<file path="src/rtl/mem_arbiter_rr_pkg.sv">
// Shared types and helpers for the round-robin memory arbiter (package arbiter_pkg).
package arbiter_pkg;

   typedef enum logic {
      ARB_IDLE = 1'b0,
      ARB_BUSY = 1'b1
   } arb_state_e;

   typedef enum logic {
      ARB_RR    = 1'b0,
      ARB_FIXED = 1'b1
   } arb_mode_e;

   localparam int unsigned PERF_CNT_W = 16;

   function automatic logic [PERF_CNT_W-1:0] sat_inc(input logic [PERF_CNT_W-1:0] v);
      return (v == {PERF_CNT_W{1'b1}}) ? v : v + PERF_CNT_W'(1);
   endfunction

endpackage

</file>
<file path="src/rtl/mem_arbiter_rr_picker.sv">
// Combinational winner picker (module rr_picker): round-robin from a pointer, or lowest index first.
module rr_picker
   import arbiter_pkg::*;
#(
   parameter int N  = 8,
   parameter int IW = 3
)(
   input  logic [N-1:0]  req_i,
   input  logic [IW-1:0] pointer_i,
   input  arb_mode_e     mode_i,
   input  logic [N-1:0]  exclude_i,
   output logic [IW-1:0] winner_o,
   output logic          valid_o
);

   logic [N-1:0]  masked_s;
   logic [IW-1:0] start_s;

   // Fixed priority ignores both the pointer and the exclusion, so a low-index client can starve others.
   assign masked_s = (mode_i == ARB_FIXED) ? req_i : (req_i & ~exclude_i);
   assign start_s  = (mode_i == ARB_FIXED) ? '0 : pointer_i;

   // Scan from farthest to nearest offset so the nearest requester is written last.
   always_comb begin
      logic [IW-1:0] idx;
      idx      = '0;
      winner_o = '0;
      valid_o  = 1'b0;
      for (int k = N - 1; k >= 0; k--) begin
         idx      = IW'((int'(start_s) + k) % N);
         winner_o = masked_s[idx] ? idx : winner_o;
         valid_o  = valid_o | masked_s[idx];
      end
   end

endmodule

</file>
<file path="src/rtl/mem_arbiter_rr.sv">
// NUM_CLIENTS-way memory arbiter with independent read and write grant channels.
// Optional per-client completion counters are enabled with macro ARB_PERF_COUNTERS_EN.
module mem_arbiter_rr
   import arbiter_pkg::*;
#(
   parameter int NUM_CLIENTS           = 8,
   parameter int ADDR_SIZE             = 16,
   parameter int WRITE_DATA_SIZE       = 32,
   parameter int READ_DATA_SIZE        = 512,
   parameter int HAVE_UPSTREAM_ARBITER = 1,
   parameter int ARB_MODE              = 0
)(
   input  logic                                        clk,
   input  logic                                        rst,
   input  logic [NUM_CLIENTS-1:0]                      client_read_en,
   input  logic [NUM_CLIENTS-1:0][ADDR_SIZE-1:0]       client_read_addr,
   input  logic [NUM_CLIENTS-1:0]                      client_write_en,
   input  logic [NUM_CLIENTS-1:0][ADDR_SIZE-1:0]       client_write_addr,
   input  logic [NUM_CLIENTS-1:0][WRITE_DATA_SIZE-1:0] client_write_data,
   output logic [READ_DATA_SIZE-1:0]                   client_read_data,
   output logic [NUM_CLIENTS-1:0]                      client_read_valid,
   output logic [NUM_CLIENTS-1:0]                      client_write_done,
   output logic                                        mem_read_en,
   output logic [ADDR_SIZE-1:0]                        mem_read_addr,
   input  logic [READ_DATA_SIZE-1:0]                   mem_read_data,
   output logic                                        mem_write_en,
   output logic [ADDR_SIZE-1:0]                        mem_write_addr,
   output logic [WRITE_DATA_SIZE-1:0]                  mem_write_data,
   input  logic                                        upstream_read_valid,
   input  logic                                        upstream_write_done
`ifdef ARB_PERF_COUNTERS_EN
   ,
   output logic [NUM_CLIENTS-1:0][PERF_CNT_W-1:0]      perf_read_grants,
   output logic [NUM_CLIENTS-1:0][PERF_CNT_W-1:0]      perf_write_grants
`endif
);

   localparam int        IW        = (NUM_CLIENTS > 2) ? $clog2(NUM_CLIENTS) : 1;
   localparam arb_mode_e MODE      = (ARB_MODE == 1) ? ARB_FIXED : ARB_RR;
   localparam logic      CMPL_FREE = (HAVE_UPSTREAM_ARBITER == 0);

   // Channel 0 is read, channel 1 is write; both run the same grant machine.
   logic [1:0][NUM_CLIENTS-1:0]                ch_req_s;
   logic [1:0][NUM_CLIENTS-1:0][ADDR_SIZE-1:0] ch_addr_s;
   logic [1:0][NUM_CLIENTS-1:0]                ch_done_s;
   logic [1:0]                                 ch_cmpl_s;
   logic [1:0]                                 ch_busy_s;
   logic [1:0]                                 ch_mem_en_s;
   logic [1:0][ADDR_SIZE-1:0]                  ch_mem_addr_s;
   logic [1:0][IW-1:0]                         ch_grant_s;

   assign ch_req_s[0]  = client_read_en;
   assign ch_req_s[1]  = client_write_en;
   assign ch_addr_s[0] = client_read_addr;
   assign ch_addr_s[1] = client_write_addr;
   assign ch_cmpl_s[0] = CMPL_FREE ? 1'b1 : upstream_read_valid;
   assign ch_cmpl_s[1] = CMPL_FREE ? 1'b1 : upstream_write_done;

   for (genvar c = 0; c < 2; c++) begin : g_ch
      arb_state_e             state_q, state_d;
      logic [IW-1:0]          grant_q, grant_d;
      logic [IW-1:0]          ptr_q, ptr_d;
      logic [IW-1:0]          ptr_inc_s, pick_ptr_s, win_s;
      logic [NUM_CLIENTS-1:0] one_s, excl_s;
      logic                   win_valid_s, cmpl_s, busy_s;

      assign busy_s     = (state_q == ARB_BUSY);
      assign cmpl_s     = busy_s & ch_cmpl_s[c];
      assign one_s      = {{(NUM_CLIENTS-1){1'b0}}, 1'b1};
      assign ptr_inc_s  = (grant_q == IW'(NUM_CLIENTS - 1)) ? '0 : grant_q + IW'(1);
      // On completion the next pick already uses the advanced pointer and skips the finished client.
      assign pick_ptr_s = cmpl_s ? ptr_inc_s : ptr_q;
      assign excl_s     = cmpl_s ? (one_s << grant_q) : '0;

      rr_picker #(
         .N  (NUM_CLIENTS),
         .IW (IW)
      ) u_picker (
         .req_i     (ch_req_s[c]),
         .pointer_i (pick_ptr_s),
         .mode_i    (MODE),
         .exclude_i (excl_s),
         .winner_o  (win_s),
         .valid_o   (win_valid_s)
      );

      // Grant state machine: next state, next grant and next pointer.
      always_comb begin
         state_d = state_q;
         grant_d = grant_q;
         ptr_d   = ptr_q;
         case (state_q)
            ARB_IDLE: begin
               if (win_valid_s) begin
                  grant_d = win_s;
                  state_d = ARB_BUSY;
               end else begin
                  state_d = ARB_IDLE;
               end
            end
            ARB_BUSY: begin
               if (cmpl_s) begin
                  ptr_d = ptr_inc_s;
                  if (win_valid_s) begin
                     grant_d = win_s;
                  end else if (ch_req_s[c][grant_q]) begin
                     grant_d = grant_q;
                  end else begin
                     state_d = ARB_IDLE;
                  end
               end else if (!ch_req_s[c][grant_q]) begin
                  state_d = ARB_IDLE;
               end else begin
                  state_d = ARB_BUSY;
               end
            end
            default: state_d = ARB_IDLE;
         endcase
      end

      // State, grant and pointer registers.
      always_ff @(posedge clk) begin
         if (rst) begin
            state_q <= ARB_IDLE;
            grant_q <= '0;
            ptr_q   <= '0;
         end else begin
            state_q <= state_d;
            grant_q <= grant_d;
            ptr_q   <= ptr_d;
         end
      end

      assign ch_busy_s[c]     = busy_s;
      assign ch_grant_s[c]    = grant_q;
      assign ch_mem_en_s[c]   = busy_s & ch_req_s[c][grant_q];
      assign ch_mem_addr_s[c] = busy_s ? ch_addr_s[c][grant_q] : '0;
      assign ch_done_s[c]     = cmpl_s ? (one_s << grant_q) : '0;
   end

   assign mem_read_en       = ch_mem_en_s[0];
   assign mem_read_addr     = ch_mem_addr_s[0];
   assign client_read_data  = ch_busy_s[0] ? mem_read_data : '0;
   assign client_read_valid = ch_done_s[0];
   assign mem_write_en      = ch_mem_en_s[1];
   assign mem_write_addr    = ch_mem_addr_s[1];
   assign mem_write_data    = ch_busy_s[1] ? client_write_data[ch_grant_s[1]] : '0;
   assign client_write_done = ch_done_s[1];

`ifdef ARB_PERF_COUNTERS_EN
   logic [1:0][NUM_CLIENTS-1:0][PERF_CNT_W-1:0] perf_q;

   // Saturating per-client completion counters for each channel.
   always_ff @(posedge clk) begin
      if (rst) begin
         perf_q <= '0;
      end else begin
         for (int c = 0; c < 2; c++) begin
            for (int i = 0; i < NUM_CLIENTS; i++) begin
               if (ch_done_s[c][i]) begin
                  perf_q[c][i] <= sat_inc(perf_q[c][i]);
               end
            end
         end
      end
   end

   assign perf_read_grants  = perf_q[0];
   assign perf_write_grants = perf_q[1];
`else
   // Counters are absent in this build.
`endif

endmodule

</file>
<file path="config.mk">
export PLATFORM = asap7
export DESIGN_NAME = mem_arbiter_rr
export DESIGN_NICKNAME = d
export VERILOG_FILES = /design/src/rtl/mem_arbiter_rr_pkg.sv /design/src/rtl/mem_arbiter_rr_picker.sv /design/src/rtl/mem_arbiter_rr.sv
export SDC_FILE = /design/constraint.sdc
export NUM_CORES = 1
export LEC_CHECK = 0
export BUFFER_PORTS_ARGS = -buffer_cell BUFx4_ASAP7_75t_R
export CELL_PAD_IN_SITES_DETAIL_PLACEMENT = 1
export CELL_PAD_IN_SITES_GLOBAL_PLACEMENT = 2
export CORE_AREA = 1 1 54.6 54.8
export CORNER = TC
export CTS_CLUSTER_DIAMETER = 8
export DETAILED_ROUTE_END_ITERATION = 6
export DIE_AREA = 0 0 55.6 55.8
export HOLD_SLACK_MARGIN = 12.0
export PLACE_DENSITY_LB_ADDON = 0.05
export SLEW_MARGIN = 5
export SYNTH_ARGS = -nofsm -noshare
export SYNTH_HDL_FRONTEND = slang
export SYNTH_HIERARCHICAL = 1
export SYNTH_MINIMUM_KEEP_SIZE = 0
export SYNTH_SLANG_ARGS = --single-unit
</file>
<file path="constraint.sdc">
# times in ps, capacitances in fF
create_clock -name clk -period 614 [get_ports clk]
set_input_delay 92.1 -clock clk [delete_from_list [all_inputs] [get_ports clk]]
set_output_delay 92.1 -clock clk [all_outputs]
set_load 1 [all_outputs]
</file>
=== Word-level counts from Yosys, hierarchy flattened ===
Index checks and enable logic that the tools add are counted.

* Logic and storage cells: 154
* Output and inout port bits: 594
* Bits in registers: 14

* Add/subtract/negate cells: 16
* Shifts and indexed selects: 2
* Bitwise operators: 24
* Mux-type cells: 84
* Equal/unequal tests: 4
* $lt $le $gt $ge: 18

{| class="wikitable"
|+ Operator list
! cell !! number
|-
| $mux W512 || 1
|-
| $bmux W16 S3 || 2
|-
| $bmux W32 S3 || 1
|-
| $lt A3 B4 Y1 const B || 18
|-
| $mux W3 || 24
|-
| $mux W16 || 4
|-
| $mux W32 || 2
|-
| $bmux W1 S3 || 18
|-
| $mux W1 || 26
|-
| $add A3 B3 Y3 const B || 8
|-
| $and A8 B8 Y8 || 2
|-
| $mux W8 || 2
|-
| $not A8 Y8 || 2
|-
| $shl A1 B3 Y8 const A || 2
|-
| $or A1 B1 Y1 || 14
|-
| $add A3 B1 Y3 const B || 4
|-
| $add A3 B2 Y3 const B || 4
|-
| $pmux W3 S2 || 2
|-
| $eq A3 B3 Y1 const B || 2
|-
| $and A1 B1 Y1 || 4
|-
| $ne A2 B1 Y1 const B || 2
|-
| $pmux W1 S2 || 2
|-
| $not A1 Y1 || 2
|}

=== Longest topological paths before layout ===
Gate-level depths: netlist of run 1.

* Word-level depth: 17
* Mapped depth: 19
* Gate-level depth less buffers: 15

=== Cells and area by module ===
The synthesis of run 1 kept the hierarchy.

{| class="wikitable"
|+ Modules (own cells, without submodules)
! module !! sequential area each (um^2) !! instances !! area an instance (um^2) !! cells each
|-
| mem_arbiter_rr || 4.082 || 1 || 136.935 || 1435
|-
| rr_picker || 0.000 || 2 || 15.090 || 151
|}

=== Least setup slack after synthesis of run 1 ===
OpenSTA, ideal clock, no wires.

* Kind: reg2reg
* From: register g_ch[1].grant_q[1]
* To: register g_ch[1].state_q
* Path slack: 39.1 ps
* Arrival: 568.6 ps
* Buffers on the path: 3
* Stages on the path, launching flop included: 18
* Period minus slack after synthesis: 574.9 ps
* Cells stage by stage: DFFHQNx1 -> BUFx12f -> AND2x2 -> BUFx6f -> BUFx4f -> NOR2x1 -> AOI22x1 -> XNOR2x1 -> NOR2x1 -> OR3x1 -> OA211x2 -> OR2x2 -> OR3x1 -> OR3x1 -> OR4x1 -> OA21x2 -> OR3x1 -> OA221x2

* Longest elaborated chain between the ends: 16
* Elaborated cells between the ends (all ways): 45
* Classes of those cells: 8 x add/sub; 1 x eq/ne; 1 x shift; 26 x mux; 9 x bitwise

{| class="wikitable"
|+ RTL lines
! element !! line !! RTL
|-
| from (decl) || mem_arbiter_rr.sv:61 || <nowiki>logic [IW-1:0] grant_q, grant_d;</nowiki>
|-
| from (signal assigned) || mem_arbiter_rr.sv:129 || <nowiki>grant_q <= grant_d;</nowiki>
|-
| $add A3 B1 Y3 or $eq A3 B3 Y1 (tied branches) || mem_arbiter_rr.sv:70 || <nowiki>assign ptr_inc_s = (grant_q == IW'(NUM_CLIENTS - 1)) ? '0 : grant_q + IW'(1);</nowiki>
|-
| $mux W3 * || mem_arbiter_rr.sv:70 ||
|-
| $mux W3 * || n/a ||
|-
| via g_ch[1].pick_ptr_s[1] || mem_arbiter_rr.sv:63 || <nowiki>logic [IW-1:0] ptr_inc_s, pick_ptr_s, win_s;</nowiki>
|-
| $add A3 B3 Y3 || mem_arbiter_rr_picker.sv:30 || <nowiki>idx = IW'((int'(start_s) + k) % N);</nowiki>
|-
| $bmux W1 S3 || mem_arbiter_rr_picker.sv:32 || <nowiki>valid_o = valid_o | masked_s[idx];</nowiki>
|-
| $mux W1 (not written as such) || mem_arbiter_rr_picker.sv:32 ||
|-
| $or A1 B1 Y1 (6 in a row) || mem_arbiter_rr_picker.sv:32 ||
|-
| $or A1 B1 Y1 * || mem_arbiter_rr_picker.sv:32 ||
|-
| via g_ch[1].win_valid_s || mem_arbiter_rr.sv:65 || <nowiki>logic win_valid_s, cmpl_s, busy_s;</nowiki>
|-
| $mux W1 || mem_arbiter_rr.sv:104 || <nowiki>if (win_valid_s) begin</nowiki>
|-
| $mux W1 || mem_arbiter_rr.sv:102 || <nowiki>if (cmpl_s) begin</nowiki>
|-
| $pmux W1 S2 * || mem_arbiter_rr.sv:92 || <nowiki>case (state_q)</nowiki>
|-
| to (signal assigned) || mem_arbiter_rr.sv:128 || <nowiki>state_q <= state_d;</nowiki>
|-
| to (decl) || mem_arbiter_rr.sv:60 || <nowiki>arb_state_e state_q, state_d;</nowiki>
|}

Mark *: on every way through the listed nets, which the timed path passes. The rest lies on a longest branch. The select of a mux whose other input is x is not followed.
A chain may end at the register's enable or synchronous reset.

=== Final worst setup path of run 1 ===
* From: register g_ch[0].state_q
* To: output port client_read_data[135]

* Longest elaborated chain between the ends: 1

{| class="wikitable"
|+ RTL lines
! element !! line !! RTL
|-
| from (decl) || mem_arbiter_rr.sv:60 ||
|-
| from (signal assigned) || mem_arbiter_rr.sv:128 ||
|-
| $mux W512 || mem_arbiter_rr.sv:143 || <nowiki>assign client_read_data = ch_busy_s[0] ? mem_read_data : '0;</nowiki>
|-
| to (decl) || mem_arbiter_rr.sv:20 || <nowiki>output logic [READ_DATA_SIZE-1:0] client_read_data,</nowiki>
|}

Every way passes these cells.

==> results of run 1 <==
==> registers in the layout, indices dropped and copies added, names as in the netlist <==
name,flops
g_ch.ptr_q,6
g_ch.grant_q,6
g_ch.busy_s,2
==> cell families (layout without fill, tap and decap cells) <==
family | count (synthesis) | count (layout)
simple gates | 895 | 895
compound gates | 567 | 567
buf+inv | 254 | 1773
flops | 14 | 14
xor+xnor | 6 | 6
other cells | 1 | 10
==> critical path, delay by kind of cell (launching register included) <==
family                 cells  cell delay, ps
buffers and inverters      4             202
AND/OR/NAND/NOR            1              65
flip-flops                 1              71
==> final cells by class <==
type	count	area share (%)
Inverter	86	1.15
Clock buffer	4	0.302
Timing Repair Buffer	1683	50.3
Tap cell	596	5.06
Multi-Input combinational cell	1468	41.9
Sequential cell	14	1.22
Tie cell	10	0.127
==> cells in the final DEF, fill, tap and decap left out, types with 4 or more instances in the layout <==
| cell type | n |
|---|---|
| AND2x2 | 641 |
| AND2x4 | 4 |
| AND3x1 | 54 |
| AND4x1 | 14 |
| AND4x2 | 4 |
| AO211x2 | 4 |
| AO21x1 | 222 |
| AO221x1 | 65 |
| AO22x1 | 39 |
| AO31x2 | 6 |
| AO32x1 | 4 |
| AOI21x1 | 9 |
| BUFx3 | 33 |
| BUFx4 | 1637 |
| BUFx6f | 10 |
| DFFHQNx1 | 10 |
| INVx1 | 78 |
| INVx2 | 4 |
| NAND2x1 | 64 |
| NOR2x1 | 31 |
| OA211x2 | 132 |
| OA21x2 | 42 |
| OAI21x1 | 34 |
| OR2x2 | 30 |
| OR3x1 | 37 |
| OR4x1 | 12 |
| TIELOx1 | 10 |
| XNOR2x1 | 4 |
==> Yosys cell counts, types with 31 or more instances <==
| library cell | n |
|---|---|
| AND2x2 | 641 |
| AO21x1 | 222 |
| OA211x2 | 132 |
| BUFx2 | 120 |
| INVx1 | 82 |
| AO221x1 | 65 |
| NAND2x1 | 64 |
| AND3x1 | 54 |
| OA21x2 | 42 |
| AO22x1 | 39 |
| OR3x1 | 37 |
| OAI21x1 | 34 |
| NOR2x1 | 31 |
==> how the worst max path moves through the flow <==
stage,from,endpoint,slack (ps)
after floorplan,g_ch[1].grant_q[1],g_ch[1].busy_s,39
after global placement,upstream_write_done,g_ch[1].busy_s,17
after global routing,g_ch[1].grant_q[1],mem_write_data[4],6
after detailed placement,upstream_write_done,g_ch[1].busy_s,19
final,g_ch[0].busy_s,client_read_data[135],25
after CTS,g_ch[1].busy_s,g_ch[1].busy_s,39
==> where the power goes <==
| part | switching (W) | leakage, nW | internal [W] |
|---|---|---|---|
| Clock | 0.0000141 | 1.60 | 0.0000353 |
| Sequential | 0.00000867 | 3.48 | 0.0000351 |
| Combinational | 0.000564 | 359 | 0.000714 |
| Total | 0.000587 | 364 | 0.000784 |
==> per-layer routing <==
metal	vias to the layer above	wire length, um	GRT usage [%]
M1	9053	-	-
M2	13100	7290	14.3
M3	2152	11100	18.1
M4	907	4110	7.99
M5	4	2690	5.39
M6	0	0	0
M7	-	0	0
==> stage by stage <==
step                area (um^2)  setup slack [ps]  total power [W]  util [%]  instances
CTS                         342              39.2          0.00141      12.0       3859
global route                343              6.34          0.00146      12.0       3861
finish                      343              25.2          0.00137      12.0       3861
global placement            341              16.8          0.00137      11.9       3855
detailed placement          341              18.6          0.00135      11.9       3855
floorplan                   168              39.1         0.000763         -       1746
==> metrics.md, run 1 <==
| Metric | Value |
|---|---|
| Critical Path AT | `497 ps` |
| Reg area | `around 4.2 um^2` |
| Setup crit start kind | `flip-flop` |
| H-Tree Depth | `1` |
| R2R Setup Slk | `40 ps` |
| Final-report hold violation count | `0` |
| DRT Wirelength | `~25000 um` |
| Via count | `roughly 25000` |
| Largest net degree at the start of global routing | `~140` |
| Cell variety after synth | `38` |
| Reg2reg end | `g_ch[1].busy_s` |
| Hold_sp | `g_ch[1].ptr_q[1]` |
| Final worst path period share | `between 90% and 100%` |
| Vias per inst | `between 6 and 7` |
| Setup TNS | `0 ps` |
| Hold endpoint | `g_ch[1].ptr_q[1]` |
| Clock latency at the later pin of the worst-skew pair | `39 ps` |
| Total GRT Usage | `a little under a tenth` |
| Die H | `between 50 and 60 um` |
| Post-Syn Instances | `between 1500 and 2000` |
| Outcome | `finished clean` |
| HP Class | `reg -> reg` |
| Unrepaired setup endpoints after global routing | `no` |
| Hold buffer count at cts | `0` |
| VDD IR max | `about 0.92 mV` |
| Core outline area | `between 2000 and 3000 um^2` |
| CTS clock-pin slew for the worst setup and hold paths | `12 ps` |
| Tightest Pin Transition | `between 300 and 400 ps` |
| Flops & latches, synth | `14` |
| Pre-antenna DRT Iters | `5` |
| Fraction of layout cells with a size suffix above 1 | `roughly 80%` |
| Post-CTS Resized | `0` |
| Fmax | `between 1.5 and 2 GHz` |
| Diode count | `0` |
| Yosys top cell area share | `approximately a third` |
| Sequential-to-total area share from yosys stat | `around 2.4%` |
| Filler Cells Inserted | `about 13000` |
| Setup bufs post-CTS | `0` |
| Root Driver | `BUFx16f` |
| Clock sinks | `14` |
| Max-Cap Viols | `0` |
| Worst Path Max Fanout | `approximately 110` |
| XOR/XNOR Fraction of Synth Area | `less than 1%` |
| Vias in the first global route | `roughly 24000` |
| Worst setup path class | `reg -> out` |
| Ys Warns | `34` |
| Post-Syn Area per Cell | `roughly 0.096 um^2` |
| Nets | `about 4300` |
| Initial Utilization | `under 10%` |
| Adder-Cell Fraction of Synth Area | `0%` |
| Longest Clk Path Bufs | `2` |
| FF-to-FF path depth | `15` |
| Final hold slack | `approximately 66 ps` |
| Antenna Nets Post-Route | `0` |
| Worst path max stage delay | `roughly 120 ps` |
| First-pass GRT wire length | `~30000 um` |
| DP HPWL | `~23000 um` |
| Multi-input logic area | `between 100 and 150 um^2` |
| Reg-to-reg startpoint | `g_ch[1].busy_s` |
| Gr ovfl total | `0` |
| CTS buffer count | `3` |
| Compound-gate portion of the synthesized area | `~38%` |
| Worst hold path depth | `1` |
| Max Transition Viols Final | `0` |
| CTS tree | `built` |
| DRC Markers | `0` |
| Crit end category | `output port` |
| Main combinational cell family by area after synthesis | `simple AND/OR/NAND/NOR gates` |
| Iteration-0 DRC Markers | `419` |
| Synth area leader | `AND2x2` |
| Post-synth ARST share | `0%` |
| Die Area | `3100 um^2` |
| Setup violations, final | `0` |
| Lkg Pwr | `roughly 360 nW` |
| Die W | `between 50 and 60 um` |
| Top cells by area, synth | `AND2x2 34%, AO21x1 12%, OA211x2 9.2%` |
| Top_reg_cell synth | `DFFHQNx1` |
| # IOs | `about 1600` |
| Critical path required time | `roughly 520 ps` |
| Cell Chain, Critical Path | `INVx4 -> BUFx6f -> BUFx3 -> AND2x2 -> BUFx4` |
| Slowest-stage cell, CP | `BUFx3` |
| Area Growth Syn to Fin | `105%` |
| Final min period | `589 ps` |
| IO Port Bufs | `around 1600` |
| Relative slew slack | `under 10%` |
| Synthesized cell area | `around 170 um^2` |
| Cell Pwr Density | `~4000 nW/um^2` |
| Simple-gate share of the synthesized area | `47.4%` |
| Routed length per placed instance | `~6.5 um` |
| Gpl congestion | `0.640` |
| Clock skew | `around 1.2 ps` |
| Site row count | `roughly 200` |
Power figures use the tool's default switching activity.
==> run 2, diff against run 1 <==
--- a/config.mk
+++ b/config.mk
@@ -15,6 +15,7 @@
 export DIE_AREA = 0 0 55.6 55.8
 export HOLD_SLACK_MARGIN = 12.0
 export PLACE_DENSITY_LB_ADDON = 0.05
+export RECOVER_POWER = 100
 export SLEW_MARGIN = 5
 export SYNTH_ARGS = -nofsm -noshare
 export SYNTH_HDL_FRONTEND = slang
==> metrics.md, run 2 (same netlist as run 1, synthesis figures left out) <==
| Metric | Value |
|---|---|
| Final hold slack | `66.5 ps (about the same)` |
| FF-to-FF path depth | `15 (unchanged)` |
| Fraction of layout cells with a size suffix above 1 | `78.6% (was 78.7%)` |
| Lkg Pwr | `362 nW (was 364 nW)` |
| Cell Pwr Density | `3990 nW/um^2 (was 4000 nW/um^2)` |
| Setup bufs post-CTS | `0 (unchanged)` |
| WL M2 | `7260 um (was 7290 um)` |
| Max Transition Viols Final | `0 (unchanged)` |
| Clock latency at the later pin of the worst-skew pair | `39 ps (about the same)` |
| HP Class | `reg -> reg (unchanged)` |
| Total GRT Usage | `9.25% (unchanged)` |
| Unrepaired setup endpoints after global routing | `no (unchanged)` |
| M4 WL | `4110 um (about the same)` |
| VDD IR max | `0.913 mV (was 0.917 mV)` |
| Reg area | `4.13 um^2 (was 4.17 um^2)` |
| Clock skew | `1.22 ps (about the same)` |
| Initial Utilization | `5.84% (unchanged)` |
| M3 routed wirelength | `11100 um (about the same)` |
| Worst hold path depth | `1 (unchanged)` |
| Longest Clk Path Bufs | `2 (unchanged)` |
| Gpl congestion | `0.640 (unchanged)` |
| Fmax | `1.66 GHz (was 1.70 GHz)` |
| CTS clock-pin slew for the worst setup and hold paths | `12 ps (about the same)` |
| Pre-antenna DRT Iters | `5 (unchanged)` |
| Routed length per placed instance | `6.51 um (about the same)` |
| Antenna Nets Post-Route | `0 (unchanged)` |
| Area Growth Syn to Fin | `105% (about the same)` |
| Tightest Pin Transition | `309 ps (was 312 ps)` |
| Final min period | `603 ps (was 589 ps)` |
| Core outline area | `2860 um^2 (unchanged)` |
| Via count | `25200 (about the same)` |
| CTS tree | `built (unchanged)` |
| Final-report hold violation count | `0 (unchanged)` |
| Crit end category | `output port (unchanged)` |
| Filler Cells Inserted | `12700 (about the same)` |
| DRT Wirelength | `25100 um (was 25200 um)` |
| Setup TNS | `0 ps (unchanged)` |
| Die W | `55.6 um (unchanged)` |
| Worst Path Max Fanout | `111 (unchanged)` |
| DP HPWL | `22900 um (unchanged)` |
| Vias in the first global route | `24200 (unchanged)` |
| Gr ovfl total | `0 (unchanged)` |
| Nets | `4310 (unchanged)` |
| Final worst path period share | `98.3% (was 95.9%)` |
| Iteration-0 DRC Markers | `427 (was 419)` |
| CTS buffer count | `3 (unchanged)` |
| Diode count | `0 (unchanged)` |
| Die Area | `3100 um^2 (unchanged)` |
| Relative slew slack | `3.31% (was 2.57%)` |
| Setup violations, final | `0 (unchanged)` |
| Post-CTS Resized | `0 (unchanged)` |
| Vias per inst | `6.51 (was 6.53)` |
| # IOs | `1638 (unchanged)` |
| Critical path required time | `522 ps (about the same)` |
| Most common cell after layout, fill and taps aside | `BUFx4 (unchanged)` |
| First-pass GRT wire length | `29900 um (unchanged)` |
| Max-Cap Viols | `0 (unchanged)` |
| Clock sinks | `14 (unchanged)` |
| Site row count | `198 (unchanged)` |
| Multi-input logic area | `144 um^2 (about the same)` |
| IO Port Bufs | `1637 (unchanged)` |
| Critical Path AT | `511 ps (was 497 ps)` |
| Largest net degree at the start of global routing | `142 (unchanged)` |
| Most frequent cells in the layout | `1638 x BUFx4, 642 x AND2x2, 222 x AO21x1, 132 x OA211x2, 81 x INVx1 (was 1637 x BUFx4, 641 x AND2x2, 222 x AO21x1, 132 x OA211x2, 78 x INVx1)` |
| DRC Markers | `0 (unchanged)` |
| Die H | `55.8 um (unchanged)` |
| Setup crit start kind | `flip-flop (unchanged)` |
| H-Tree Depth | `1 (unchanged)` |
| Root Driver | `BUFx16f (unchanged)` |
| Outcome | `finished clean (unchanged)` |
| Worst setup path class | `reg -> out (unchanged)` |
| Hold buffer count at cts | `0 (unchanged)` |
[run 2: cell count changes in the layout (fill, tap and decap cells not counted), moves of 2 or more]
cell / previous run / this run
BUFx2: 1 / 17
DFFHQNx1: 10 / 12
INVx1: 78 / 81
BUFx3: 33 / 18
[run 2: where the power goes]
group | leakage, nW | switching (W) | internal (W) | total [W]
Clock | 1.60 | 0.0000141 | 0.0000353 | 0.0000495
Combinational | 357 | 0.000563 | 0.000711 | 0.00127
Sequential | 3.32 | 0.00000820 | 0.0000348 | 0.0000430
Total | 362 | 0.000586 | 0.000781 | 0.00137
[run 2: final timing paths]
check	end	slack [ps]	startpoint
setup / recovery	client_read_data[135]	11	g_ch[0].busy_s
hold reg to reg	g_ch[1].ptr_q[1]	67	g_ch[1].ptr_q[1]
hold / removal	g_ch[1].ptr_q[1]	67	g_ch[1].ptr_q[1]
setup reg to reg	g_ch[1].busy_s	30	g_ch[1].busy_s
[run 2: area by class of cell]
class                           count  area share (%)
Multi-Input combinational cell   1468            42.0
Clock buffer                        4           0.302
Sequential cell                    14            1.21
Inverter                           86            1.13
Timing Repair Buffer             1683            50.2
Tap cell                          596            5.08
Tie cell                           10           0.128
[run 2: through the flow]
stage | std cells | total power [W] | area [um^2] | utilization (%) | setup WS (ps)
2_1_floorplan | 1746 | 0.000763 | 168 | - | 39.1
3_3_place_gp | 3855 | 0.00137 | 341 | 11.9 | 16.8
3_5_place_dp | 3855 | 0.00135 | 341 | 11.9 | 18.6
4_1_cts | 3859 | 0.00141 | 342 | 12.0 | 39.2
5_1_grt | 3861 | 0.00145 | 342 | 12.0 | 3.97
6_report | 3861 | 0.00137 | 342 | 12.0 | 10.7
[run 2: worst max-delay path, stage by stage, from the launching register on]
cell and delay [ps]:
DFFHQNx1 62, INVx1 40, BUFx6f 38, BUFx3 126
AND2x2 51, BUFx4 31
[run 2: routing by layer]
layer	track usage, %	share of wire [%]	vias up
M2	14.3	29	13000
M4	7.99	16	905
M3	18.1	44	2151
M6	0	0	0
M7	0	0	-
M1	-	-	9054
M5	5.39	11	4
==> run 3, diff against run 2 <==
--- a/config.mk
+++ b/config.mk
@@ -5,14 +5,14 @@
 export SDC_FILE = /design/constraint.sdc
 export NUM_CORES = 1
 export LEC_CHECK = 0
-export BUFFER_PORTS_ARGS = -buffer_cell BUFx4_ASAP7_75t_R
 export CELL_PAD_IN_SITES_DETAIL_PLACEMENT = 1
 export CELL_PAD_IN_SITES_GLOBAL_PLACEMENT = 2
-export CORE_AREA = 1 1 54.6 54.8
+export CORE_AREA = 1 1 55 55.2
 export CORNER = TC
 export CTS_CLUSTER_DIAMETER = 8
 export DETAILED_ROUTE_END_ITERATION = 6
-export DIE_AREA = 0 0 55.6 55.8
+export DIE_AREA = 0 0 56 56.2
+export DONT_BUFFER_PORTS = 1
 export HOLD_SLACK_MARGIN = 12.0
 export PLACE_DENSITY_LB_ADDON = 0.05
 export RECOVER_POWER = 100
==> constraint.sdc (replaced) <==
# times in ps, capacitances in fF
create_clock -name clk -period 760 [get_ports clk]
set_input_delay 114 -clock clk [delete_from_list [all_inputs] [get_ports clk]]
set_output_delay 114 -clock clk [all_outputs]
set_load 1 [all_outputs]
==> metrics.md, run 3 (same netlist as run 1, synthesis figures left out) <==
| Metric | Value |
|---|---|
| Comb pwr share | `90.5% (was 93.2%)` |
| Fraction of layout cells with a size suffix above 1 | `56.9% (was 78.6%)` |
| Nets | `2663 (was 4310)` |
| Iteration-0 DRC Markers | `382 (was 427)` |
| Die H | `56.2 um (was 55.8 um)` |
| Total GRT Usage | `7.72% (was 9.25%)` |
| Final min period | `between 700 and 800 ps` |
| Global Route M4 Usage | `7.53% (was 7.99%)` |
| Vias per inst | `8.24 (was 6.51)` |
| HP Class | `reg -> reg (unchanged)` |
| Largest net degree at the start of global routing | `156 (was 142)` |
| Longest Clk Path Bufs | `2 (unchanged)` |
| CTS tree | `built (unchanged)` |
| Core outline area | `2910 um^2 (was 2860 um^2)` |
| DRT Wirelength | `21500 um (was 25100 um)` |
| Switching portion of total power | `52.6% (was 42.8%)` |
| Critical path endpoint | `client_read_data[109] (was client_read_data[135])` |
| IO Port Bufs | `0 (was 1637)` |
| Area Growth Syn to Fin | `4.55% (was 105%)` |
| M3 usage | `13.2% (was 18.1%)` |
| Final worst path period share | `a little over nine tenths` |
| Hold buffer count at cts | `0 (unchanged)` |
| DP HPWL | `19600 um (was 22900 um)` |
| Most common cell after layout, fill and taps aside | `AND2x2 (was BUFx4)` |
| Clock latency at the later pin of the worst-skew pair | `37 ps (was 39 ps)` |
| Cell Pwr Density | `4500 nW/um^2 (was 3990 nW/um^2)` |
| Routed length per placed instance | `9.70 um (was 6.51 um)` |
| Final-report hold violation count | `0 (unchanged)` |
| Vias in the first global route | `16900 (was 24200)` |
| Power, Total | `0.000786 W (was 0.00137 W)` |
| Outcome | `finished with violations (was finished clean)` |
| Setup ws final | `29.8 ps (was 10.7 ps)` |
| NetSw | `0.000413 W (was 0.000586 W)` |
| Worst Path Max Fanout | `155 (was 111)` |
| Setup violations, final | `0 (unchanged)` |
| Antenna Nets Post-Route | `0 (unchanged)` |
| DRC Markers | `0 (unchanged)` |
| Crit end category | `output port (unchanged)` |
| Gr busiest metal | `M3 (unchanged)` |
| Reg power frac | `4.4% (was 3.1%)` |
| P_int | `0.000372 W (was 0.000781 W)` |
| Gpl congestion | `0.697 (was 0.640)` |
| Filler Cells Inserted | `11300 (was 12700)` |
| CTS clock-pin slew for the worst setup and hold paths | `10 ps (was 12 ps)` |
| Unrepaired setup endpoints after global routing | `no (unchanged)` |
| Critical path required time | `646 ps (was 522 ps)` |
| M2 usage | `9.94% (was 14.3%)` |
| Pre-antenna DRT Iters | `7 (was 5)` |
| Setup bufs post-CTS | `0 (unchanged)` |
| Root Driver | `BUFx16f (unchanged)` |
| Reg2reg end | `g_ch[1].busy_s (unchanged)` |
| Initial Utilization | `5.74% (was 5.84%)` |
| Reg-to-reg startpoint | `g_ch[1].grant_q[1] (was g_ch[1].busy_s)` |
| Post-CTS Resized | `0 (unchanged)` |
| Critical Path AT | `616 ps (was 511 ps)` |
| Origin of the worst setup path | `g_ch[0].busy_s (unchanged)` |
| Clock skew | `0.755 ps (was 1.22 ps)` |
| Most frequent cells in the layout | `641 x AND2x2, 222 x AO21x1, 132 x OA211x2, 80 x INVx1, 65 x AO221x1 (was 1638 x BUFx4, 642 x AND2x2, 222 x AO21x1, 132 x OA211x2, 81 x INVx1)` |
| Clock sinks | `14 (unchanged)` |
| Clock share of power | `5.0% (was 3.6%)` |
| Relative slew slack | `-49.8% (was 3.31%)` |
| Setup crit start kind | `flip-flop (unchanged)` |
| Fmax | `approximately 1.4 GHz` |
| Die W | `56 um (was 55.6 um)` |
| VDD IR max | `0.882 mV (was 0.913 mV)` |
| Die Area | `3150 um^2 (was 3100 um^2)` |
| Diode count | `0 (unchanged)` |
| Placement Setup Slack | `87.5 ps (was 18.6 ps)` |
| Gr ovfl total | `0 (unchanged)` |
| Lkg Pwr | `143 nW (was 362 nW)` |
| Max Transition Viols Final | `144 (was 0)` |
| Max-Cap Viols | `0 (unchanged)` |
| Via count | `18300 (was 25200)` |
| H-Tree Depth | `1 (unchanged)` |
| Tightest Pin Transition | `479 ps (was 309 ps)` |
| # IOs | `1638 (unchanged)` |
| Site row count | `200 (was 198)` |
| Worst setup path class | `reg -> out (unchanged)` |
| R2R Setup Slk | `53 ps (was 30 ps)` |
| FF-to-FF path depth | `14 (was 15)` |
| First-pass GRT wire length | `25100 um (was 29900 um)` |
| CTS buffer count | `3 (unchanged)` |
| Post-layout util | `6.00% (was 12.0%)` |
| Setup TNS | `0 ps (unchanged)` |
| Failing checks | `slew limit` |
run 3: layout make-up:
cell class / count / area (um^2) / area share (%)
clock buffers: 4 / 1.04 / 0.592
repair buffers: 36 / 3.95 / 2.26
tie cells: 10 / 0.437 / 0.250
multi-input cells: 1468 / 144 / 82.3
well taps: 602 / 17.6 / 10.0
flip-flops and latches: 14 / 4.13 / 2.36
inverters: 86 / 3.91 / 2.24
run 3: power groups by stage:
stage          Clock [W]  Sequential [W]  Combinational [W]
4_1_cts        0.0000410       0.0000363           0.000731
3_3_place_gp           0       0.0000368           0.000736
2_1_floorplan          0       0.0000316           0.000585
6_report       0.0000396       0.0000349           0.000711
5_1_grt        0.0000422       0.0000358           0.000768
3_5_place_dp           0       0.0000367           0.000730
run 3: per-stage QoR:
stage | hold WS (ps) | area [um^2] | instances
detailed placement | 66.2 | 173 | 2214
global placement | 66.5 | 173 | 2214
floorplan | 61.4 | 168 | 1746
global route | 66.6 | 175 | 2220
finish | 65.6 | 175 | 2220
CTS | 66.6 | 174 | 2218
run 3: how the worst min path moves through the flow:
stage,startpoint,to,slack (ps),cells past startpoint
3_3_place_gp,g_ch[1].ptr_q[1],g_ch[1].ptr_q[1],67,1
6_report,g_ch[1].ptr_q[1],g_ch[1].ptr_q[1],66,1
5_1_grt,g_ch[1].ptr_q[1],g_ch[1].ptr_q[1],67,1
2_1_floorplan,g_ch[1].ptr_q[1],g_ch[1].ptr_q[1],61,1
3_5_place_dp,g_ch[1].ptr_q[1],g_ch[1].ptr_q[1],66,1
4_1_cts,g_ch[1].ptr_q[1],g_ch[1].ptr_q[1],67,1
run 3: worst max-delay path: stages (launching register included):
cell and delay [ps]:
DFFHQNx1 70, INVx4 24, BUFx3 82, BUFx10 80, BUFx6f 64, AND2x2 76
run 3: per-layer routing:
metal	wire, um	vias up	share of wire (%)
M7	226	-	1.1
M6	3	12	0.014
M5	3900	26	18
M4	3900	974	18
M3	8340	2276	39
M2	5150	9248	24
M1	-	5761	-
